This run uses the ASAP7 PDK with modified .lib files. The gates' delay, capacitance and power values were changed, so the results differ from those of the original ASAP7. The other PDK files (.lef, .gds, wire RC) are unchanged.

File: src/rtl/wb_master_arbiter_pkg.sv
// Shared types and widths for the two-master Wishbone arbiter.
package wb_arb_pkg;

  localparam int unsigned WB_ARB_CNT_W = 16;
  localparam int unsigned WB_SEL_W     = 4;
  localparam int unsigned WB_ADDR_W    = 30;
  localparam int unsigned WB_DATA_W    = 32;

  typedef enum logic [1:0] {
    IDLE   = 2'd0,
    GRANT0 = 2'd1,
    GRANT1 = 2'd2,
    ABORT  = 2'd3
  } arb_state_t;

  localparam logic [1:0] GRANT_NONE = 2'b00;
  localparam logic [1:0] GRANT_M0   = 2'b01;
  localparam logic [1:0] GRANT_M1   = 2'b10;

endpackage

File: src/rtl/wb_master_arbiter_if.sv
// Pipelined Wishbone bus bundle; master drives the request, slave drives the response.
interface wishbone;
  import wb_arb_pkg::*;

  logic                 stb;
  logic                 cyc;
  logic [WB_SEL_W-1:0]  sel;
  logic [WB_ADDR_W-1:0] addr;
  logic [WB_DATA_W-1:0] mosi_data;
  logic                 stall;
  logic                 ack;
  logic                 err;
  logic [WB_DATA_W-1:0] miso_data;

  modport master (
    output stb, cyc, sel, addr, mosi_data,
    input  stall, ack, err, miso_data
  );

  modport slave (
    input  stb, cyc, sel, addr, mosi_data,
    output stall, ack, err, miso_data
  );

endinterface

File: src/rtl/wb_master_arbiter_watchdog.sv
// Saturating idle-response counter; o_expired flags when this cycle's count reaches the limit.
module wb_arb_watchdog
  import wb_arb_pkg::*;
#(
  parameter int unsigned TIMEOUT_CYCLES = 255
) (
  input  logic i_clk,
  input  logic i_reset,
  input  logic i_clear,
  input  logic i_enable,
  output logic o_expired
);

  logic [WB_ARB_CNT_W-1:0] cnt_q, cnt_d;

  always_comb begin
    cnt_d = cnt_q;
    if (i_clear) begin
      cnt_d = '0;
    end else if (i_enable && (cnt_q != '1)) begin
      cnt_d = cnt_q + WB_ARB_CNT_W'(1);
    end
  end

  always_ff @(posedge i_clk) begin
    if (i_reset) begin
      cnt_q <= '0;
    end else begin
      cnt_q <= cnt_d;
    end
  end

  // Compare the updated count so the abort lands right after the last tolerated cycle.
  assign o_expired = (cnt_d >= WB_ARB_CNT_W'(TIMEOUT_CYCLES));

endmodule

File: src/rtl/wb_master_arbiter.sv
// Two-master to one-slave pipelined Wishbone arbiter: whole-cyc grants plus watchdog abort.
// Build option WB_ARB_ROUND_ROBIN_EN: ties go to the master not granted last; otherwise m0 wins.
module wb_master_arbiter
  import wb_arb_pkg::*;
#(
  parameter int unsigned TIMEOUT_CYCLES = 255
) (
  input  logic       i_clk,
  input  logic       i_reset,
  wishbone.slave     m0,
  wishbone.slave     m1,
  wishbone.master    s,
  output logic [1:0] o_grant,
  output logic       o_timeout
);

  arb_state_t state_q, state_d;
  logic [1:0] grant_q, grant_d;
  logic       timeout_q, timeout_d;
  logic       tie_to_m1;
  logic       in_grant;
  logic       wd_clear;
  logic       wd_expired;

`ifdef WB_ARB_ROUND_ROBIN_EN
  logic last_m1_q, last_m1_d;

  assign tie_to_m1 = ~last_m1_q;

  // Pointer starts at "m1 last" so m0 takes the first tie.
  always_ff @(posedge i_clk) begin
    if (i_reset) begin
      last_m1_q <= 1'b1;
    end else begin
      last_m1_q <= last_m1_d;
    end
  end
`else
  assign tie_to_m1 = 1'b0;
`endif

  always_ff @(posedge i_clk) begin
    if (i_reset) begin
      state_q   <= IDLE;
      grant_q   <= GRANT_NONE;
      timeout_q <= 1'b0;
    end else begin
      state_q   <= state_d;
      grant_q   <= grant_d;
      timeout_q <= timeout_d;
    end
  end

  // Next state; grant_q keeps the owner through ABORT so the error is routed back to it.
  always_comb begin
    state_d   = state_q;
    grant_d   = grant_q;
    timeout_d = 1'b0;
`ifdef WB_ARB_ROUND_ROBIN_EN
    last_m1_d = last_m1_q;
`endif
    case (state_q)
      IDLE: begin
        grant_d = GRANT_NONE;
        if (m0.cyc && !(m1.cyc && tie_to_m1)) begin
          state_d = GRANT0;
          grant_d = GRANT_M0;
`ifdef WB_ARB_ROUND_ROBIN_EN
          last_m1_d = 1'b0;
`endif
        end else if (m1.cyc) begin
          state_d = GRANT1;
          grant_d = GRANT_M1;
`ifdef WB_ARB_ROUND_ROBIN_EN
          last_m1_d = 1'b1;
`endif
        end
      end
      GRANT0: begin
        if (!m0.cyc) begin
          state_d = IDLE;
          grant_d = GRANT_NONE;
        end else if (wd_expired) begin
          state_d   = ABORT;
          timeout_d = 1'b1;
        end
      end
      GRANT1: begin
        if (!m1.cyc) begin
          state_d = IDLE;
          grant_d = GRANT_NONE;
        end else if (wd_expired) begin
          state_d   = ABORT;
          timeout_d = 1'b1;
        end
      end
      ABORT: begin
        state_d = IDLE;
        grant_d = GRANT_NONE;
      end
      default: begin
        state_d = IDLE;
        grant_d = GRANT_NONE;
      end
    endcase
  end

  // Bus routing: owner talks to the slave, everyone else is held off with stall.
  always_comb begin
    s.cyc        = 1'b0;
    s.stb        = 1'b0;
    s.sel        = '0;
    s.addr       = '0;
    s.mosi_data  = '0;
    m0.stall     = 1'b1;
    m0.ack       = 1'b0;
    m0.err       = 1'b0;
    m0.miso_data = '0;
    m1.stall     = 1'b1;
    m1.ack       = 1'b0;
    m1.err       = 1'b0;
    m1.miso_data = '0;
    case (state_q)
      GRANT0: begin
        s.cyc        = m0.cyc;
        s.stb        = m0.stb;
        s.sel        = m0.sel;
        s.addr       = m0.addr;
        s.mosi_data  = m0.mosi_data;
        m0.stall     = s.stall;
        m0.ack       = s.ack;
        m0.err       = s.err;
        m0.miso_data = s.miso_data;
      end
      GRANT1: begin
        s.cyc        = m1.cyc;
        s.stb        = m1.stb;
        s.sel        = m1.sel;
        s.addr       = m1.addr;
        s.mosi_data  = m1.mosi_data;
        m1.stall     = s.stall;
        m1.ack       = s.ack;
        m1.err       = s.err;
        m1.miso_data = s.miso_data;
      end
      ABORT: begin
        m0.err = grant_q[0];
        m1.err = grant_q[1];
      end
      default: begin
      end
    endcase
  end

  // Any slave response or accepted strobe proves the slave is alive.
  assign in_grant = (state_q == GRANT0) || (state_q == GRANT1);
  assign wd_clear = !in_grant || s.err || s.ack || (s.stb && !s.stall);

  wb_arb_watchdog #(
    .TIMEOUT_CYCLES (TIMEOUT_CYCLES)
  ) u_watchdog (
    .i_clk     (i_clk),
    .i_reset   (i_reset),
    .i_clear   (wd_clear),
    .i_enable  (in_grant),
    .o_expired (wd_expired)
  );

  assign o_grant   = grant_q;
  assign o_timeout = timeout_q;

endmodule

File: src/flat_wrapper.sv
// flat-port wrapper written by rule: the top's interface ports become plain ports
module wb_master_arbiter_flat import wb_arb_pkg::*;
#(
  parameter int unsigned TIMEOUT_CYCLES = 255
)
  (i_clk, i_reset, o_grant, o_timeout, m0_stb, m0_cyc, m0_sel, m0_addr, m0_mosi_data, m0_stall, m0_ack, m0_err, m0_miso_data, m1_stb, m1_cyc, m1_sel, m1_addr, m1_mosi_data, m1_stall, m1_ack, m1_err, m1_miso_data, s_stb, s_cyc, s_sel, s_addr, s_mosi_data, s_stall, s_ack, s_err, s_miso_data);
  wishbone m0_i ();
  wishbone m1_i ();
  wishbone s_i ();
  input  logic i_clk;
  input  logic i_reset;
  output logic [1:0] o_grant;
  output logic o_timeout;
  input wire logic [$bits(m0_i.stb)-1:0] m0_stb;
  input wire logic [$bits(m0_i.cyc)-1:0] m0_cyc;
  input wire logic [$bits(m0_i.sel)-1:0] m0_sel;
  input wire logic [$bits(m0_i.addr)-1:0] m0_addr;
  input wire logic [$bits(m0_i.mosi_data)-1:0] m0_mosi_data;
  output wire logic [$bits(m0_i.stall)-1:0] m0_stall;
  output wire logic [$bits(m0_i.ack)-1:0] m0_ack;
  output wire logic [$bits(m0_i.err)-1:0] m0_err;
  output wire logic [$bits(m0_i.miso_data)-1:0] m0_miso_data;
  input wire logic [$bits(m1_i.stb)-1:0] m1_stb;
  input wire logic [$bits(m1_i.cyc)-1:0] m1_cyc;
  input wire logic [$bits(m1_i.sel)-1:0] m1_sel;
  input wire logic [$bits(m1_i.addr)-1:0] m1_addr;
  input wire logic [$bits(m1_i.mosi_data)-1:0] m1_mosi_data;
  output wire logic [$bits(m1_i.stall)-1:0] m1_stall;
  output wire logic [$bits(m1_i.ack)-1:0] m1_ack;
  output wire logic [$bits(m1_i.err)-1:0] m1_err;
  output wire logic [$bits(m1_i.miso_data)-1:0] m1_miso_data;
  output wire logic [$bits(s_i.stb)-1:0] s_stb;
  output wire logic [$bits(s_i.cyc)-1:0] s_cyc;
  output wire logic [$bits(s_i.sel)-1:0] s_sel;
  output wire logic [$bits(s_i.addr)-1:0] s_addr;
  output wire logic [$bits(s_i.mosi_data)-1:0] s_mosi_data;
  input wire logic [$bits(s_i.stall)-1:0] s_stall;
  input wire logic [$bits(s_i.ack)-1:0] s_ack;
  input wire logic [$bits(s_i.err)-1:0] s_err;
  input wire logic [$bits(s_i.miso_data)-1:0] s_miso_data;
  assign m0_i.stb = m0_stb;
  assign m0_i.cyc = m0_cyc;
  assign m0_i.sel = m0_sel;
  assign m0_i.addr = m0_addr;
  assign m0_i.mosi_data = m0_mosi_data;
  assign m0_stall = m0_i.stall;
  assign m0_ack = m0_i.ack;
  assign m0_err = m0_i.err;
  assign m0_miso_data = m0_i.miso_data;
  assign m1_i.stb = m1_stb;
  assign m1_i.cyc = m1_cyc;
  assign m1_i.sel = m1_sel;
  assign m1_i.addr = m1_addr;
  assign m1_i.mosi_data = m1_mosi_data;
  assign m1_stall = m1_i.stall;
  assign m1_ack = m1_i.ack;
  assign m1_err = m1_i.err;
  assign m1_miso_data = m1_i.miso_data;
  assign s_stb = s_i.stb;
  assign s_cyc = s_i.cyc;
  assign s_sel = s_i.sel;
  assign s_addr = s_i.addr;
  assign s_mosi_data = s_i.mosi_data;
  assign s_i.stall = s_stall;
  assign s_i.ack = s_ack;
  assign s_i.err = s_err;
  assign s_i.miso_data = s_miso_data;
  wb_master_arbiter #(.TIMEOUT_CYCLES(TIMEOUT_CYCLES)) u_core (.i_clk(i_clk), .i_reset(i_reset), .m0(m0_i), .m1(m1_i), .s(s_i), .o_grant(o_grant), .o_timeout(o_timeout));
endmodule
File: config.mk
export PLATFORM = asap7
export DESIGN_NAME = wb_master_arbiter_flat
export DESIGN_NICKNAME = d
export VERILOG_FILES = /design/src/rtl/wb_master_arbiter_pkg.sv /design/src/rtl/wb_master_arbiter_if.sv /design/src/rtl/wb_master_arbiter_watchdog.sv /design/src/rtl/wb_master_arbiter.sv /design/src/flat_wrapper.sv
export SDC_FILE = /design/constraint.sdc
export NUM_CORES = 1
export LEC_CHECK = 0
export ABC_AREA = 0
export BC_NLDM_LIB_FILES = /design/modified/asap7sc7p5t_AO_RVT_FF_nldm_211120.lib /design/modified/asap7sc7p5t_INVBUF_RVT_FF_nldm_220122.lib /design/modified/asap7sc7p5t_OA_RVT_FF_nldm_211120.lib /design/modified/asap7sc7p5t_SIMPLE_RVT_FF_nldm_211120.lib /design/modified/asap7sc7p5t_SEQ_RVT_FF_nldm_220123.lib
export BUFFER_PORTS_ARGS = -buffer_cell BUFx4_ASAP7_75t_R
export CORE_ASPECT_RATIO = 1.25
export CORE_MARGIN = 2.5
export CORE_UTILIZATION = 40
export CORNER = BC
export CTS_CLUSTER_DIAMETER = 25
export DETAILED_ROUTE_END_ITERATION = 10
export PLACE_DENSITY = 0.88
export RECOVER_POWER = 50
export SYNTH_ARGS = -nofsm -noshare
export SYNTH_HDL_FRONTEND = slang
export SYNTH_SLANG_ARGS = --single-unit
File: constraint.sdc
# times in ps, capacitances in fF
create_clock -name i_clk -period 547 [get_ports i_clk]
set_clock_uncertainty 15 [all_clocks]
set_input_delay 0 -clock i_clk [delete_from_list [all_inputs] [get_ports i_clk]]
set_output_delay 0 -clock i_clk [all_outputs]
set_load 2 [all_outputs]
File: asap7_excerpts/config.mk
# Some lines of asap7/config.mk
# The design's config.mk overrides what is set with ?=.
export DONT_USE_CELLS          = *x1p*_ASAP7* *xp*_ASAP7*
export DONT_USE_CELLS          += SDF* ICG*
export PLACE_DENSITY ?= 0.60
export MIN_ROUTING_LAYER       ?= M2
export MIN_CLK_ROUTING_LAYER   ?= M4
export MAX_ROUTING_LAYER       ?= M7
File: asap7_excerpts/tech.lef
# Some lines of asap7/lef/asap7_tech_1x_201209.lef
LAYER M2
  TYPE ROUTING ;
  DIRECTION HORIZONTAL ;
  WIDTH 0.018 ;
  PITCH 0.045 0.036 ;
END M2
LAYER M3
  TYPE ROUTING ;
  DIRECTION VERTICAL ;
  PITCH 0.036 ;
  WIDTH 0.018 ;
END M3
LAYER M4
  TYPE ROUTING ;
  DIRECTION HORIZONTAL ;
  PITCH 0.048 ;
  WIDTH 0.024 ;
END M4
LAYER M5
  TYPE ROUTING ;
  DIRECTION VERTICAL ;
  PITCH 0.048 ;
  WIDTH 0.024 ;
END M5
LAYER M6
  TYPE ROUTING ;
  DIRECTION HORIZONTAL ;
  PITCH 0.064 ;
  WIDTH 0.032 ;
END M6
LAYER M7
  TYPE ROUTING ;
  DIRECTION VERTICAL ;
  PITCH 0.064 ;
  WIDTH 0.032 ;
  TYPE ROUTING ;
  DIRECTION VERTICAL ;
END M7
# Some lines of asap7/lef/asap7sc7p5t_28_R_1x_220121a.lef
SITE asap7sc7p5t
  CLASS CORE ;
  SIZE 0.054 BY 0.270 ;
END asap7sc7p5t
File: asap7_excerpts/setRC.tcl
# Some lines of asap7/setRC.tcl
# kohm/um and fF/um, for estimates until the routed wires are extracted.
set_layer_rc -layer M2 -resistance 4.62311E-02 -capacitance 1.84542E-01
set_layer_rc -layer M3 -resistance 3.63251E-02 -capacitance 1.53955E-01
set_layer_rc -layer M4 -resistance 2.03083E-02 -capacitance 1.89434E-01
set_layer_rc -layer M5 -resistance 1.93005E-02 -capacitance 1.71593E-01
set_layer_rc -layer M6 -resistance 1.18619E-02 -capacitance 1.76146E-01
set_layer_rc -layer M7 -resistance 1.25311E-02 -capacitance 1.47030E-01
set_wire_rc -signal -resistance 3.23151E-02 -capacitance 1.73323E-01
set_wire_rc -clock -resistance 5.13971E-02 -capacitance 1.44549E-01
File: asap7_excerpts/modified/cells.lib
/* modified .lib: these are not the original PDK's values */
/* An excerpt, not the whole library; the values are the modified ones that the flow read. It holds,
   for a selection of cell families, the type with the most total area after synthesis of the first
   run. Some cells of the worst setup path after synthesis of the first run are included. Delay
   tables are given for some arcs of that path, cut to the rows and columns near its slews and
   loads. Where several tables fit an arc's edges, the slowest sets its delay; tables that set no
   delay on this path are left out. Further tables are examples, with their first few index points
   only. Units and nominal conditions, the same in each file, are given once. Everything else is
   left out. */
/* /design/modified/asap7sc7p5t_AO_RVT_FF_nldm_211120.lib (modified) */
library (asap7sc7p5t_AO_RVT_FF_nldm_211120) {
  delay_model : table_lookup;
  capacitive_load_unit (1,ff);
  leakage_power_unit : "1pW";
  time_unit : "1ps";
  voltage_unit : "1V";
  input_threshold_pct_fall : 50;
  input_threshold_pct_rise : 50;
  nom_voltage : 0.77;
  output_threshold_pct_fall : 50;
  output_threshold_pct_rise : 50;
  slew_lower_threshold_pct_fall : 10;
  slew_lower_threshold_pct_rise : 10;
  slew_upper_threshold_pct_fall : 90;
  slew_upper_threshold_pct_rise : 90;
  lu_table_template (delay_template_7x7_x1) {
    variable_1 : input_net_transition;
    variable_2 : total_output_net_capacitance;
  }
  power_lut_template (power_template_7x7_x1) {
    variable_1 : input_transition_time;
    variable_2 : total_output_net_capacitance;
  }
  cell (AO22x1_ASAP7_75t_R) {
    area : 0.13122;
    leakage_power () {
      value : 81.2217;
    }
    pin (Y) {
      direction : output;
      function : "(A1 * A2) + (B1 * B2)";
      internal_power () {
        related_pin : "B2";
        when : "(!A1 * !A2 * B1)";
        rise_power (power_template_7x7_x1) {
          index_1 ("5, 10, 20");
          index_2 ("0.72, 1.44, 2.88");
          values ( \
            "0.0864046, 0.0899375, 0.0937708", \
            "0.0834728, 0.0867999, 0.0906794", \
            "0.0808757, 0.0831006, 0.0862554" \
          );
        }
      }
    }
    pin (A1) {
      direction : input;
      capacitance : 0.319643;
    }
    pin (A2) {
      direction : input;
      capacitance : 0.347342;
    }
    pin (B1) {
      direction : input;
      capacitance : 0.338404;
    }
    pin (B2) {
      direction : input;
      capacitance : 0.358919;
    }
  }
  cell (AO32x1_ASAP7_75t_R) {
    area : 0.11664;
    pin (Y) {
      direction : output;
      function : "(A1 * A2 * A3) + (B1 * B2)";
      timing () {
        related_pin : "A3";
        timing_sense : positive_unate;
        timing_type : combinational;
        when : "(A1 * A2 * !B1 * !B2)";
        cell_rise (delay_template_7x7_x1) {
          index_1 ("10, 20, 40");
          index_2 ("0.72, 1.44");
          values ( \
            "20.513, 23.4217", \
            "21.9349, 24.8401", \
            "24.1575, 27.0728" \
          );
        }
      }
    }
    pin (A1) {
      direction : input;
      capacitance : 0.428068;
    }
    pin (A2) {
      direction : input;
      capacitance : 0.361697;
    }
    pin (A3) {
      direction : input;
      capacitance : 0.398435;
    }
    pin (B1) {
      direction : input;
      capacitance : 0.37415;
    }
    pin (B2) {
      direction : input;
      capacitance : 0.341179;
    }
  }
}
/* /design/modified/asap7sc7p5t_INVBUF_RVT_FF_nldm_220122.lib (modified) */
library (asap7sc7p5t_INVBUF_RVT_FF_nldm_211120) {
  lu_table_template (delay_template_7x7_x1) {
    variable_1 : input_net_transition;
    variable_2 : total_output_net_capacitance;
  }
  cell (BUFx2_ASAP7_75t_R) {
    area : 0.0729;
    leakage_power () {
      value : 76.5412;
    }
    pin (Y) {
      direction : output;
      function : "A";
    }
    pin (A) {
      direction : input;
      capacitance : 0.542419;
    }
  }
  cell (BUFx6f_ASAP7_75t_R) {
    area : 0.1458;
    pin (Y) {
      direction : output;
      function : "A";
      timing () {
        related_pin : "A";
        timing_sense : positive_unate;
        timing_type : combinational;
        cell_rise (delay_template_7x7_x1) {
          index_1 ("5, 10, 20");
          index_2 ("2.88, 5.76, 11.52");
          values ( \
            "13.0801, 15.0676, 18.5045", \
            "14.9236, 16.901, 20.308", \
            "17.8898, 19.8901, 23.3119" \
          );
        }
      }
    }
    pin (A) {
      direction : input;
      capacitance : 1.25317;
    }
  }
  cell (INVx1_ASAP7_75t_R) {
    area : 0.04374;
    leakage_power () {
      value : 33.5947;
    }
    pin (Y) {
      direction : output;
      function : "!A";
      timing () {
        related_pin : "A";
        timing_sense : negative_unate;
        timing_type : combinational;
        cell_rise (delay_template_7x7_x1) {
          index_1 ("5, 10, 20");
          index_2 ("0.72, 1.44");
          values ( \
            "5.14806, 7.10554", \
            "6.61307, 8.77241", \
            "8.68634, 11.5546" \
          );
        }
      }
    }
    pin (A) {
      direction : input;
      capacitance : 0.608507;
    }
  }
}
/* /design/modified/asap7sc7p5t_OA_RVT_FF_nldm_211120.lib (modified) */
library (asap7sc7p5t_OA_RVT_FF_nldm_211120) {
  lu_table_template (delay_template_7x7_x1) {
    variable_1 : input_net_transition;
    variable_2 : total_output_net_capacitance;
  }
  cell (OA211x2_ASAP7_75t_R) {
    area : 0.11664;
    leakage_power () {
      value : 106.574;
    }
    pin (Y) {
      direction : output;
      function : "(A1 * B * C) + (A2 * B * C)";
      timing () {
        related_pin : "A2";
        timing_sense : positive_unate;
        timing_type : combinational;
        cell_rise (delay_template_7x7_x1) {
          index_1 ("10, 20");
          index_2 ("1.44, 2.88");
          values ( \
            "21.5208, 24.5819", \
            "24.5515, 27.5918" \
          );
        }
      }
    }
    pin (A1) {
      direction : input;
      capacitance : 0.459991;
    }
    pin (A2) {
      direction : input;
      capacitance : 0.484856;
    }
    pin (B) {
      direction : input;
      capacitance : 0.371464;
    }
    pin (C) {
      direction : input;
      capacitance : 0.380172;
    }
  }
}
/* /design/modified/asap7sc7p5t_SIMPLE_RVT_FF_nldm_211120.lib (modified) */
library (asap7sc7p5t_SIMPLE_RVT_FF_nldm_250407) {
  lu_table_template (delay_template_7x7) {
    variable_1 : input_net_transition;
    variable_2 : total_output_net_capacitance;
  }
  power_lut_template (power_template_7x7) {
    variable_1 : input_transition_time;
    variable_2 : total_output_net_capacitance;
  }
  cell (AND3x1_ASAP7_75t_R) {
    area : 0.08748;
    cell_leakage_power : 78.6684;
    leakage_power () {
      value : 78.6684;
    }
    pin (Y) {
      direction : output;
      function : "(A * B * C)";
      timing () {
        related_pin : "A";
        timing_sense : positive_unate;
        timing_type : combinational;
        cell_rise (delay_template_7x7) {
          index_1 ("5, 10");
          index_2 ("0.72, 1.44, 2.88");
          values ( \
            "12.6672, 14.7259, 18.2413", \
            "13.677, 15.7243, 19.2343" \
          );
        }
      }
      internal_power () {
        related_pin : "C";
        rise_power (power_template_7x7) {
          index_1 ("5, 10");
          index_2 ("0.72, 1.44");
          values ( \
            "0.401959, 0.412874", \
            "0.390106, 0.400904" \
          );
        }
      }
    }
    pin (A) {
      direction : input;
      capacitance : 0.614123;
    }
    pin (B) {
      direction : input;
      capacitance : 0.5757;
    }
    pin (C) {
      direction : input;
      capacitance : 0.606692;
    }
  }
  cell (NAND2x1_ASAP7_75t_R) {
    area : 0.08748;
    cell_leakage_power : 110.264;
    leakage_power () {
      value : 110.264;
    }
    pin (Y) {
      direction : output;
      function : "(!A) + (!B)";
      timing () {
        related_pin : "A";
        timing_sense : negative_unate;
        timing_type : combinational;
        cell_rise (delay_template_7x7) {
          index_1 ("5, 10, 20");
          index_2 ("0.72, 1.44");
          values ( \
            "5.9713, 7.51304", \
            "7.23336, 8.78431", \
            "9.46661, 11.312" \
          );
        }
      }
    }
    pin (A) {
      direction : input;
      capacitance : 0.755286;
    }
    pin (B) {
      direction : input;
      capacitance : 0.756385;
    }
  }
  cell (NOR2x1_ASAP7_75t_R) {
    area : 0.08748;
    cell_leakage_power : 57.7999;
    leakage_power () {
      value : 57.7999;
    }
    pin (Y) {
      direction : output;
      function : "(!A * !B)";
      timing () {
        related_pin : "A";
        timing_sense : negative_unate;
        timing_type : combinational;
        cell_rise (delay_template_7x7) {
          index_1 ("5, 10");
          index_2 ("0.72, 1.44");
          values ( \
            "8.10003, 10.3552", \
            "9.55497, 11.8821" \
          );
        }
      }
    }
    pin (A) {
      direction : input;
      capacitance : 0.806186;
    }
    pin (B) {
      direction : input;
      capacitance : 0.817101;
    }
  }
  cell (OR3x2_ASAP7_75t_R) {
    area : 0.10206;
    pin (Y) {
      direction : output;
      function : "(A) + (B) + (C)";
      timing () {
        related_pin : "C";
        timing_sense : positive_unate;
        timing_type : combinational;
        cell_fall (delay_template_7x7) {
          index_1 ("20, 40, 80");
          index_2 ("1.44, 2.88, 5.76");
          values ( \
            "27.023, 29.9376, 34.6591", \
            "29.9781, 32.9546, 37.7433", \
            "34.5943, 37.6557, 42.5685" \
          );
        }
      }
    }
    pin (A) {
      direction : input;
      capacitance : 0.602205;
    }
    pin (B) {
      direction : input;
      capacitance : 0.564083;
    }
    pin (C) {
      direction : input;
      capacitance : 0.591935;
    }
  }
  cell (OR4x1_ASAP7_75t_R) {
    area : 0.10206;
    cell_leakage_power : 99.0206;
    leakage_power () {
      value : 99.0206;
    }
    pin (Y) {
      direction : output;
      function : "(A) + (B) + (C) + (D)";
    }
    pin (A) {
      direction : input;
      capacitance : 0.604376;
    }
    pin (B) {
      direction : input;
      capacitance : 0.564553;
    }
    pin (C) {
      direction : input;
      capacitance : 0.563347;
    }
    pin (D) {
      direction : input;
      capacitance : 0.580008;
    }
  }
  cell (XNOR2x1_ASAP7_75t_R) {
    area : 0.17496;
    pin (Y) {
      direction : output;
      function : "(A * B) + (!A * !B)";
      timing () {
        related_pin : "A";
        timing_sense : positive_unate;
        timing_type : combinational;
        when : "B";
        cell_fall (delay_template_7x7) {
          index_1 ("10, 20, 40, 80");
          index_2 ("2.88, 5.76, 11.52");
          values ( \
            "17.0746, 22.1602, 32.2872", \
            "19.4978, 24.6521, 34.7881", \
            "23.0575, 28.2289, 38.4273", \
            "27.9784, 33.2748, 43.494" \
          );
        }
      }
    }
    pin (A) {
      direction : input;
      capacitance : 1.39541;
    }
    pin (B) {
      direction : input;
      capacitance : 1.41037;
    }
  }
  cell (XNOR2x2_ASAP7_75t_R) {
    area : 0.16038;
    cell_leakage_power : 169.802;
    leakage_power () {
      value : 169.802;
    }
    pin (Y) {
      direction : output;
      function : "(A * B) + (!A * !B)";
    }
    pin (A) {
      direction : input;
      capacitance : 0.898259;
    }
    pin (B) {
      direction : input;
      capacitance : 0.841902;
    }
  }
}
/* /design/modified/asap7sc7p5t_SEQ_RVT_FF_nldm_220123.lib (modified) */
library (asap7sc7p5t_SEQ_RVT_FF_nldm_220123) {
  lu_table_template (delay_template_7x7) {
    variable_1 : input_net_transition;
    variable_2 : total_output_net_capacitance;
  }
  power_lut_template (passive_power_template_7x1) {
    variable_1 : input_transition_time;
  }
  cell (DFFHQNx1_ASAP7_75t_R) {
    area : 0.2916;
    leakage_power () {
      value : 117.544;
    }
    pin (QN) {
      direction : output;
      function : "IQN";
      timing () {
        related_pin : "CLK";
        timing_sense : non_unate;
        timing_type : rising_edge;
        cell_fall (delay_template_7x7) {
          index_1 ("5, 10, 20");
          index_2 ("2.88, 5.76");
          values ( \
            "42.8125, 51.9383", \
            "44.3879, 53.5126", \
            "47.179, 56.3068" \
          );
        }
      }
    }
    pin (CLK) {
      direction : input;
      capacitance : 0.381067;
      internal_power () {
        when : "(!D * !QN)";
        fall_power (passive_power_template_7x1) {
          index_1 ("5, 10");
          values ( \
            "0.70074, 0.695084" \
          );
        }
      }
    }
    pin (D) {
      direction : input;
      capacitance : 0.453585;
    }
    ff (IQN,IQNN) {
      clocked_on : "CLK";
      next_state : "!D";
    }
  }
}
(results with the modified .lib)
=== Cells and area after synthesis of the first run, for the excerpt's cell types ===
{| class="wikitable"
|+ Instances and area
! cell !! number !! area (µm²)
|-
| AO22x1 || 67 || 8.792
|-
| AND3x1 || 74 || 6.474
|-
| DFFHQNx1 || 21 || 6.124
|-
| BUFx2 || 33 || 2.406
|-
| OA211x2 || 10 || 1.166
|-
| INVx1 || 22 || 0.962
|-
| NAND2x1 || 11 || 0.962
|-
| OR4x1 || 8 || 0.816
|-
| XNOR2x2 || 4 || 0.642
|-
| NOR2x1 || 7 || 0.612
|-
| BUFx6f || 2 || 0.292
|-
| AO32x1 || 2 || 0.233
|-
| OR3x2 || 2 || 0.204
|-
| XNOR2x1 || 1 || 0.175
|-
| types not in the excerpt (24) || 63 || 6.969
|-
| all cells || 327 || 36.829
|}

=== Slew, load and delay along the worst setup path after synthesis of the first run ===
No wires, ideal clock.

* Path type: reg-to-reg
* Launch clock arrival: 0.0 ps

{| class="wikitable"
|+ Arcs
! cell !! timing arc !! transitions !! input slew (ps) !! fanout !! load capacitance (fF) !! cell delay (ps)
|-
| DFFHQNx1 || CLK to QN || rise to fall || 0.0 || 7 || 4.83 || 47.4
|-
| XNOR2x1 || A to Y || fall to fall || 34.9 || 7 || 4.88 || 25.7
|-
| OR3x2 || C to Y || fall to fall || 26.0 || 2 || 2.54 || 30.2
|-
| OR3x1 || C to Y || fall to fall || 13.2 || 6 || 4.41 || 31.9
|-
| OR4x1 || C to Y || fall to fall || 26.1 || 2 || 1.87 || 32.9
|-
| AOI22x1 || A2 to Y || fall to rise || 15.9 || 3 || 1.58 || 15.9
|-
| AO32x1 || A3 to Y || rise to rise || 21.2 || 1 || 0.48 || 21.1
|-
| OA211x2 || A2 to Y || rise to rise || 10.2 || 1 || 1.25 || 21.2
|-
| BUFx6f || A to Y || rise to rise || 10.4 || 1 || 0.45 || 13.4
|}

* Data arrival time: 239.7 ps
* Data required time: 516.7 ps
* Setup slack: 277.0 ps

(results with the modified .lib)
==> results of run 1 <==
-- per-layer routing --
layer / track usage / routed length [um] / vias up
M6: 0 / 0 / 0
M7: 0 / 0 / -
M4: 0.1079 / 472 / 222
M3: 0.2388 / 994 / 478
M2: 0.1804 / 564 / 2378
M5: 0.09270 / 351 / 2
M1: - / - / 1822
-- metrics by stage --
step / hold WS (ps) / util / setup WS [ps] / cell area [um^2] / cells
final: 1.771 / 0.7905 / 133.6 / 69.20 / 697
after global placement: 3.149 / 0.7791 / 180.7 / 68.21 / 681
after global routing: 2.933 / 0.7905 / 128.4 / 69.20 / 697
after CTS: 1.314 / 0.7925 / 181.2 / 69.37 / 697
after floorplan: -20.21 / - / 277.0 / 36.83 / 327
after detailed placement: 3.399 / 0.7791 / 174.5 / 68.21 / 681
-- worst reg2reg max path, stage by stage (launching register included) --
cell and delay, ps:
DFFHQNx1 38, BUFx2 51, INVx1 129, AND4x1 37
NOR3x1 28, OA211x2 44, OR4x1 26, OR3x1 23
OA211x2 24
-- logic make-up after synthesis --
kind of cell,after synthesis,share of synthesized area
AND/OR/NAND/NOR,146,0.3745
buffers and inverters,60,0.1089
AO/OA/AOI/OAI,95,0.3282
XOR/XNOR,5,0.02217
flip-flops,21,0.1663
-- placed cells by master (no fill, tap or decap), types with 2 or more instances in the layout --
master    instances
OR3x2             2
OR4x1             8
INVx1            22
NOR2x1            7
OR3x1             9
OAI21x1           3
AND2x2           12
OR5x1             2
AND4x2            2
AO32x1            2
AO21x1            3
NOR3x1            3
BUFx2            18
OR4x2             4
DFFHQNx1         21
AO22x1           67
XNOR2x2           4
NAND2x1          11
AND4x1            3
OA211x2          10
AND3x1           74
OR3x4             2
AOI21x1           4
OA21x2            2
OR2x2             3
BUFx4           313
-- how the worst max path moves through the flow --
stage	from	depth (start not counted)	to	slack [ps]
2_1_floorplan	u_core.state_q[1]	8	u_core.state_q[0]	277
3_3_place_gp	u_core.state_q[0]	8	u_core.o_timeout	181
3_5_place_dp	u_core.state_q[0]	8	u_core.state_q[1]	174
4_1_cts	u_core.state_q[0]	8	u_core.o_timeout	181
5_1_grt	u_core.state_q[0]	8	u_core.o_timeout	128
6_report	u_core.state_q[0]	8	u_core.o_timeout	134
-- registers in the layout, summed over array words and instances (netlist names) --
name,cells
u_core.o_grant,2
u_core.o_timeout,1
u_core.state_q,2
u_core.u_watchdog.cnt_q,16
-- power breakdown --
group / switching [mW] / total, mW / leakage, nW / internal, mW
sequential: 0.000732 / 0.0567 / 2.69 / 0.0560
combinational: 0.0419 / 0.113 / 45.0 / 0.0707
clock: 0.0140 / 0.0227 / 0.153 / 0.00867
total: 0.0566 / 0.192 / 47.9 / 0.135
-- repair_timing --
action	4_1_cts	5_1_grt
hold buffers	12	0
setup endpoints to repair	0	0
hold endpoints to repair	12	0
-- final cells by class --
class / instances / share of cell area
Clock buffer: 4 / 0.004214
Inverter: 22 / 0.01391
Multi-Input combinational cell: 246 / 0.3837
Sequential cell: 21 / 0.08850
Tap cell: 76 / 0.03203
Timing Repair Buffer: 328 / 0.4777
==> results.py, run 1 <==
metrics = {
    "clock_tree": {
        "clkSlewWorstSetupHoldPaths_ps": 24,
        "cts_root_buf": "BUFx2",
        "ctsHtreeMaxLevel": 1,
        "clockBufferDepth": 2,
        "post-cts-setup-buffers": 0,
        "clkLatencyLatePin_ps": 38,
        "cts.sinks": 21,
        "cts_tree": "built",
        "numCtsBuffers": 3,
        "cts-resized-gates": 0,
    },
    "critical_path": {
        "slowest_delay_ps": 114,
        "crit_required_ps": 571,
        "cp_top_family": "buffers and inverters",
        "r2r-start": "u_core.state_q[0]",
        "worstPathCellList": "BUFx2 -> INVx1 -> AND4x1 -> NOR3x1 -> OA211x2 -> OR4x1 -> OR3x1 -> OA211x2",
        "worst_r2r_path_depth": 8,
        "cpMostUsedCell": "OA211x2",
        "cp_max_fo": 42,
        "crit_buf_inv": 2,
        "r2r-end": "u_core.o_timeout",
        "crit_slowest_cell": "INVx1",
        "r2r_slack_ps": 134,
        "cp-end-kind": "register",
        "crit_type": "reg -> reg",
        "arrival_ps": 437,
        "start_kind": "register",
    },
    "timing": {
        "period_needed_ps": 413.4,
        "worstMarginPinSlew_ps": 191.5,
        "slew_headroom": 0.4016,
        "maxSlewViolCount": 0,
        "hold_viol": 0,
        "timing.final.crit_share": 0.7557,
        "tns_ps": 0,
        "setup_viol": 0,
        "grt_setup_unrepaired": "false",
        "fmax_ghz": 2.419,
    },
    "grt": {
        "overflow": 0,
        "grt_pass1_vias": 4542,
        "grt_max_degree": 70,
        "track_usage": 0.1246,
        "grt_pass1_wl_um": 3173,
    },
    "finish": {
        "regArea_um2": 6.124,
        "num_antenna_cells": 0,
        "synthToLayoutAreaGrowth_pct": 87.89,
        "drive_gt1_frac": 0.6039,
        "num-fill-cells": 457,
        "multiInputGateArea_um2": 26.55,
        "layout.nets": 795,
    },
    "logic_synthesis": {
        "synth_common_cells": "AND3x1, AO22x1, BUFx2, INVx1, DFFHQNx1",
        "yosysMostFrequentCell": "AND3x1",
        "ys_ff_latch": 21,
        "netlist_area_um2": 36.83,
        "ys_warn_count": 1,
        "synth_top_area_cell": "AO22x1",
        "synth_area_leaders": "AO22x1, AND3x1, DFFHQNx1, BUFx2, OA211x2",
        "syn_nets": 500,
        "synth_top_cell_area_share": 0.2387,
        "synth.avg_cell_area_um2": 0.1126,
        "synth-main-ff-cell": "DFFHQNx1",
        "ys_types": 38,
        "ys_async_sr_fraction": 0,
        "synthesis.instances": 327,
        "seq_area_frac_synth": 0.1663,
    },
    "flow_run": {
        "cap_violations": 0,
    },
    "pwr": {
        "ir_drop_mv": 0.9186,
        "powerDensity_nw_per_um2": 2775,
        "p_leak_nw": 47.86,
        "finalPower_uw": 192.0,
    },
    "hold_path": {
        "hold_start": "m0_cyc",
        "hold_depth": 6,
        "min_path_type": "in -> reg",
        "hold_end": "u_core.o_grant[1]",
    },
    "die": {
        "die_width_um": 13.58,
        "row_count": 38,
        "die_height_um": 15.73,
        "design.die.area_um2": 213.6,
        "io_pins": 314,
        "start_util": 0.4207,
        "core_area_um2": 87.54,
    },
    "placed_design": {
        "portBuffers": 313,
        "dp_hpwl_um": 2107,
        "place_congestion": 0.5929,
    },
    "route": {
        "dr.pass1.iters": 4,
        "routed_wl_um": 2383,
        "vias": 4902,
        "drtIter0Drc": 122,
        "wl_per_cell_um": 3.419,
        "drc": 0,
        "ant_nets": 0,
        "avgViaCountPerCell": 7.033,
    },
    "outcome": {
        "outcome": "complete, no violations",
    },
}
Note: power is estimated with default switching activity, not from simulation.
==> inputs of run 2 (changes only) <==
--- a/config.mk
+++ b/config.mk
@@ -5,7 +5,7 @@
 export SDC_FILE = /design/constraint.sdc
 export NUM_CORES = 1
 export LEC_CHECK = 0
-export ABC_AREA = 0
+export ABC_AREA = 1
 export BC_NLDM_LIB_FILES = /design/modified/asap7sc7p5t_AO_RVT_FF_nldm_211120.lib /design/modified/asap7sc7p5t_INVBUF_RVT_FF_nldm_220122.lib /design/modified/asap7sc7p5t_OA_RVT_FF_nldm_211120.lib /design/modified/asap7sc7p5t_SIMPLE_RVT_FF_nldm_211120.lib /design/modified/asap7sc7p5t_SEQ_RVT_FF_nldm_220123.lib
 export BUFFER_PORTS_ARGS = -buffer_cell BUFx4_ASAP7_75t_R
 export CORE_ASPECT_RATIO = 1.25
@@ -14,7 +14,7 @@
 export CORNER = BC
 export CTS_CLUSTER_DIAMETER = 25
 export DETAILED_ROUTE_END_ITERATION = 10
-export PLACE_DENSITY = 0.88
+export PLACE_DENSITY = 0.81
 export RECOVER_POWER = 50
 export SYNTH_ARGS = -nofsm -noshare
 export SYNTH_HDL_FRONTEND = slang
==> constraint.sdc (replaced) <==
# times in ps, capacitances in fF
create_clock -name i_clk -period 400 [get_ports i_clk]
set_clock_uncertainty 15 [all_clocks]
set_input_delay 0 -clock i_clk [delete_from_list [all_inputs] [get_ports i_clk]]
set_output_delay 0 -clock i_clk [all_outputs]
set_load 2 [all_outputs]
(results with the modified .lib)
==> results.py, run 2 <==
metrics = {
    "timing": {
        "setup_viol": 0,
        "timing.final.crit_share": 0.7853,
        "slew_headroom": 0.4858,
        "worstMarginPinSlew_ps": 164.5,
        "tns_ps": 0,
        "hold_viol": 0,
        "period_needed_ps": 314.1,
        "maxSlewViolCount": 0,
        "final.setup.worst_slack_ps": 85.87,
        "fmax_ghz": 3.183,
        "grt_setup_unrepaired": "false",
    },
    "route": {
        "wl_per_cell_um": 3.164,
        "ant_nets": 0,
        "vias": 5273,
        "dr.pass1.iters": 4,
        "drtIter0Drc": 110,
        "drc": 0,
        "routed_wl_um": 2696,
        "avgViaCountPerCell": 6.189,
    },
    "finish": {
        "drive_gt1_frac": 0.4661,
        "num-fill-cells": 654,
        "utilization": 0.7167,
        "mostFrequentLayoutCells": "BUFx4, NAND2x1, INVx1",
        "layout.nets": 940,
        "num_antenna_cells": 0,
        "top_register": "u_core.u_watchdog.cnt_q",
        "largest_register_ffs": 16,
        "synthToLayoutAreaGrowth_pct": 71.17,
        "fin_area_um2": 79.53,
        "final_common_cell": "BUFx4",
    },
    "logic_synthesis": {
        "ys_types": 25,
        "netlist_area_um2": 46.47,
        "synth-main-ff-cell": "DFFHQNx1",
        "yosysMostFrequentCell": "NAND2x1",
        "synth_top_area_cell": "NAND2x1",
        "synthesis.instances": 467,
        "synth_top_cell_area_share": 0.2391,
        "ys_ff_latch": 21,
        "seq_area_frac_synth": 0.1318,
        "synth.avg_cell_area_um2": 0.09950,
        "synth_common_cells": "NAND2x1, INVx1, AO22x1, NAND3x1, NOR2x1",
        "yosys.area_share.simple": 0.4644,
        "synthAdderAreaFrac": 0,
        "syn_nets": 640,
        "synth_comb_area_leader": "simple AND/OR/NAND/NOR gates",
        "synth_compound_area_frac": 0.2127,
        "synth_area_leaders": "NAND2x1, AO22x1, DFFHQNx1, NAND3x1, INVx1",
        "ys_warn_count": 1,
        "synth_xor_area_frac": 0.01726,
        "ys_async_sr_fraction": 0,
    },
    "hold_path": {
        "min_path_type": "in -> reg",
        "hold_end": "u_core.state_q[0]",
        "hold_depth": 6,
        "hold_start": "m0_cyc",
    },
    "critical_path": {
        "crit_slowest_cell": "BUFx3",
        "arrival_ps": 299,
        "crit_buf_inv": 5,
        "start_kind": "register",
        "crit_required_ps": 385,
        "cp_max_fo": 77,
        "cp-end-kind": "output pin",
        "r2r_slack_ps": 88,
        "slowest_delay_ps": 61,
        "crit_type": "reg -> out",
        "r2r-start": "u_core.state_q[0]",
        "worstPathCellList": "INVx1 -> NAND2x1 -> INVx2 -> BUFx3 -> NAND2x1 -> INVx1 -> BUFx4",
        "cp_top_family": "buffers and inverters",
        "r2r-end": "u_core.state_q[0]",
        "worst_r2r_path_depth": 15,
    },
    "flow_run": {
        "cap_violations": 0,
    },
    "clock_tree": {
        "cts-resized-gates": 0,
        "cts_tree": "built",
        "clockBufferDepth": 2,
        "clkSlewWorstSetupHoldPaths_ps": 20,
        "clkLatencyLatePin_ps": 46,
        "numCtsBuffers": 3,
        "cts.sinks": 21,
        "cts_root_buf": "BUFx4",
        "ctsHtreeMaxLevel": 1,
    },
    "grt": {
        "grt_pass1_vias": 4782,
        "grtUsagem3": 0.1975,
        "m2_usage": 0.1983,
        "busiest_layer": "M2",
        "track_usage": 0.1235,
        "use_m4": 0.1707,
        "grt_max_degree": 79,
        "grt_pass1_wl_um": 3567,
        "overflow": 0,
    },
    "die": {
        "io_pins": 314,
        "die_height_um": 17.05,
        "die_width_um": 14.64,
        "start_util": 0.4187,
        "row_count": 43,
        "core_area_um2": 111.0,
        "design.die.area_um2": 249.6,
    },
    "placed_design": {
        "dpl_worst_slack_ps": 150.6,
        "place_congestion": 0.6270,
        "portBuffers": 313,
        "dp_hpwl_um": 2426,
        "placed_area_um2": 78.47,
    },
    "outcome": {
        "outcome": "complete, no violations",
    },
    "pwr": {
        "p_leak_nw": 56.71,
        "ir_drop_mv": 1.618,
        "powerDensity_nw_per_um2": 3859,
    },
}
-- run 2: kinds of logic after synthesis --
| logic type | count (synthesis) |
|---|---|
| AOI/OAI and AO/OA | 77 |
| and+or+nand+nor | 211 |
| DFF | 21 |
| buffers and inverters | 153 |
| xor gates and xnor gates | 5 |
-- run 2: power breakdown --
group / internal, mW / switching (mW) / total (mW)
clock: 0.0167 / 0.0234 / 0.0401
combinational: 0.110 / 0.0786 / 0.189
sequential: 0.0770 / 0.00134 / 0.0783
total: 0.204 / 0.103 / 0.307
-- run 2: cell type report --
cell class,count,area [um^2],area share
clock buffers,3,0.3062,0.003850
clock inverters,1,0.05832,0.0007333
inverters,122,5.409,0.06801
multi-input cells,293,32.21,0.4049
flip-flops and latches,21,6.124,0.07699
well taps,86,2.508,0.03153
repair buffers,326,32.92,0.4139
-- run 2: worst reg2reg max path: stages, from the launching register on --
cell and delay, ps:
DFFHQNx1 55, INVx1 18, NAND2x1 9, NAND2x1 33, NAND2x1 12, INVx1 7
NAND2x1 5, INVx1 54, AND2x2 26, NAND2x1 6, NAND2x1 7, NOR2x1 11
NAND3x1 14, NAND2x1 7, AOI21x1 10, BUFx2 18
-- run 2: through the flow --
step,power (mW),hold slack (ps),cells
6_report,0.3069,5.850,852
3_5_place_dp,0.2690,8.201,837
2_1_floorplan,0.1540,-10.82,467
4_1_cts,0.3086,3.204,852
5_1_grt,0.3166,8.218,852
3_3_place_gp,0.2677,7.852,837
-- run 2: timing repair --
item | in CTS | in global routing
hold buffers | 11 | 0
endpoints found under the hold margin | 21 | 0
setup buffers | 0 | 0
-- run 2: routing by layer --
layer / routed length [um] / part of all wire
M7: 0 / 0
M6: 0 / 0
M5: 257 / 0.095
M4: 792 / 0.29
M3: 940 / 0.35
M2: 705 / 0.26
-- run 2: worst max-delay path by stage --
stage,startpoint,endpoint,slack [ps],depth (start not counted)
global placement,u_core.state_q[1],m1_ack,158,7
CTS,u_core.state_q[1],m1_miso_data[31],100,7
global route,u_core.state_q[1],m1_miso_data[13],73,7
floorplan,u_core.u_watchdog.cnt_q[0],u_core.state_q[1],185,13
detailed placement,u_core.state_q[1],m1_miso_data[31],151,7
finish,u_core.state_q[1],m1_miso_data[18],86,7
==> inputs of run 3 (changes only) <==
--- a/config.mk
+++ b/config.mk
@@ -10,11 +10,11 @@
 export BUFFER_PORTS_ARGS = -buffer_cell BUFx4_ASAP7_75t_R
 export CORE_ASPECT_RATIO = 1.25
 export CORE_MARGIN = 2.5
-export CORE_UTILIZATION = 40
+export CORE_UTILIZATION = 37
 export CORNER = BC
 export CTS_CLUSTER_DIAMETER = 25
 export DETAILED_ROUTE_END_ITERATION = 10
-export PLACE_DENSITY = 0.81
+export PLACE_DENSITY = 0.79
 export RECOVER_POWER = 50
 export SYNTH_ARGS = -nofsm -noshare
 export SYNTH_HDL_FRONTEND = slang
==> constraint.sdc (replaced) <==
# times in ps, capacitances in fF
create_clock -name i_clk -period 280 [get_ports i_clk]
set_clock_uncertainty 15 [all_clocks]
set_input_delay 0 -clock i_clk [delete_from_list [all_inputs] [get_ports i_clk]]
set_output_delay 0 -clock i_clk [all_outputs]
set_load 2 [all_outputs]
(results with the modified .lib)
==> results.py, run 3 (synthesized netlist as in run 2, its figures left out) <==
metrics = {
    "outcome": {
        "outcome": "complete, no violations",
    },
    "timing": {
        "timing.final.crit_share": 0.9597,
        "final.setup.worst_slack_ps": 11.28,
        "period_needed_ps": 268.7,
        "slew_headroom": 0.7035,
        "tns_ps": 0,
        "worstMarginPinSlew_ps": 94.87,
        "maxSlewViolCount": 0,
        "grt_setup_unrepaired": "false",
        "fmax_ghz": 3.721,
        "setup_viol": 0,
        "hold_viol": 0,
    },
    "pwr": {
        "seq_power_share": 0.255,
        "p_sw_frac": 0.3313,
        "powerDensity_nw_per_um2": 5493,
        "ir_drop_mv": 1.842,
        "p_clk_frac": 0.127,
        "switchingPower_uw": 145.5,
        "p_int_uw": 293.6,
        "combPwrFrac": 0.618,
        "p_leak_nw": 56.97,
    },
    "finish": {
        "mostFrequentLayoutCells": "BUFx4, NAND2x1, INVx1",
        "layout.nets": 942,
        "num_antenna_cells": 0,
        "drive_gt1_frac": 0.4701,
        "synthToLayoutAreaGrowth_pct": 72.04,
        "top_register": "u_core.u_watchdog.cnt_q",
        "final_common_cell": "BUFx4",
        "num-fill-cells": 714,
        "largest_register_ffs": 16,
    },
    "critical_path": {
        "crit_buf_inv": 5,
        "crit_required_ps": 265,
        "arrival_ps": 254,
        "crit_slowest_cell": "DFFHQNx1",
        "start_kind": "register",
        "r2r-end": "u_core.state_q[0]",
        "cp-end-kind": "output pin",
        "worstPathCellList": "INVx2 -> NAND2x1 -> INVx3 -> BUFx3 -> NAND2x1 -> INVx1 -> BUFx4",
        "cpMostUsedCell": "NAND2x1",
        "cp_max_fo": 74,
        "r2r-start": "u_core.u_watchdog.cnt_q[0]",
        "crit_start": "u_core.state_q[0]",
        "cp_top_family": "buffers and inverters",
        "worst_r2r_path_depth": 14,
        "slowest_delay_ps": 57,
        "crit_type": "reg -> out",
        "r2r_slack_ps": 13,
    },
    "route": {
        "wl_m3_um": 1016,
        "avgViaCountPerCell": 6.075,
        "ant_nets": 0,
        "m2Wirelength_um": 737,
        "m4_length_um": 599,
        "dr.pass1.iters": 4,
        "wl_per_cell_um": 2.998,
        "vias": 5212,
        "drc": 0,
        "drtIter0Drc": 59,
        "routed_wl_um": 2572,
    },
    "die": {
        "io_pins": 314,
        "row_count": 45,
        "design.die.area_um2": 263.3,
        "die_width_um": 15.02,
        "core_area_um2": 120.7,
        "die_height_um": 17.53,
        "start_util": 0.3849,
    },
    "grt": {
        "grt_max_degree": 75,
        "grt_pass1_wl_um": 3469,
        "track_usage": 0.1108,
        "overflow": 0,
        "grt_pass1_vias": 4876,
    },
    "hold_path": {
        "hold_end": "u_core.u_watchdog.cnt_q[2]",
        "min_path_type": "in -> reg",
        "hold_depth": 7,
        "hold_start": "s_stall",
    },
    "placed_design": {
        "place_congestion": 0.5813,
        "dpl_worst_slack_ps": 37.52,
        "dp_hpwl_um": 2326,
        "portBuffers": 313,
    },
    "clock_tree": {
        "numCtsBuffers": 3,
        "cts_root_buf": "BUFx4",
        "clockBufferDepth": 2,
        "ctsHtreeMaxLevel": 1,
        "clkSlewWorstSetupHoldPaths_ps": 19,
        "clkLatencyLatePin_ps": 45,
        "post-cts-setup-buffers": 0,
        "cts.sinks": 21,
        "cts_tree": "built",
    },
    "flow_run": {
        "cap_violations": 0,
    },
}
## run 3: changes by cell type in the layout (fill, tap and decap cells not counted)
cell | before | now
BUFx3 | 2 | 4
BUFx4f | 0 | 1
INVx3 | 1 | 3
INVx2 | 4 | 3
INVx1 | 118 | 116
## run 3: worst min-delay path, cell delays in order
cell and delay [ps]:
BUFx4 18, INVx1 10, NAND2x1 5, NAND2x1 6
INVx3 15, NAND3x1 14, INVx1 4
## run 3: worst max path at each step
stage,endpoint,slack (ps),cells past startpoint
6_report,m0_miso_data[29],11,7
5_1_grt,m0_miso_data[29],0.3,7
4_1_cts,m0_miso_data[14],14,7
3_5_place_dp,u_core.state_q[0],38,17
3_3_place_gp,u_core.state_q[0],44,17
2_1_floorplan,u_core.state_q[1],65,13
## run 3: cell type report
cell class,instances,area (um^2),share of cell area
Tap cell,90,2.624,0.03283
Timing Repair Buffer,328,33.14,0.4146
Clock buffer,4,0.3791,0.004742
Inverter,122,5.468,0.06839
Multi-Input combinational cell,293,32.21,0.4029
Sequential cell,21,6.124,0.07660
## run 3: timing repair
item | in CTS | in global routing
setup endpoints to repair | 17 | 12
hold endpoints to repair | 21 | 0
hold buffers | 9 | 0
cloned | 0 | 0
pin swaps | 0 | 0
gates resized for setup | 1 | 1
## run 3: per-layer routing
layer / vias up / track usage / share of wire
M1: 2037 / - / -
M4: 142 / 0.1232 / 0.23
M3: 477 / 0.2003 / 0.40
M5: 0 / 0.04297 / 0.085
M2: 2556 / 0.1843 / 0.29
M7: - / 0 / 0
M6: 0 / 0 / 0
## run 3: stage by stage
stage	cells	instance area [um^2]	util	power, mW	hold slack, ps
after global placement	845	78.94	0.6539	0.3843	7.018
final	858	79.94	0.6622	0.4392	0.7052
after CTS	858	79.99	0.6626	0.4420	0.9748
after detailed placement	845	78.94	0.6539	0.3865	7.144
after global routing	858	79.94	0.6622	0.4550	1.064
after floorplan	467	46.47	-	0.2200	-10.82
## run 3: power by group through the flow
stage	Clock, mW	Combinational (mW)	Sequential (mW)
after CTS	0.0563	0.274	0.112
after global routing	0.0599	0.283	0.112
final	0.0557	0.271	0.112
after global placement	0	0.268	0.116
after detailed placement	0	0.270	0.116
after floorplan	0	0.104	0.115
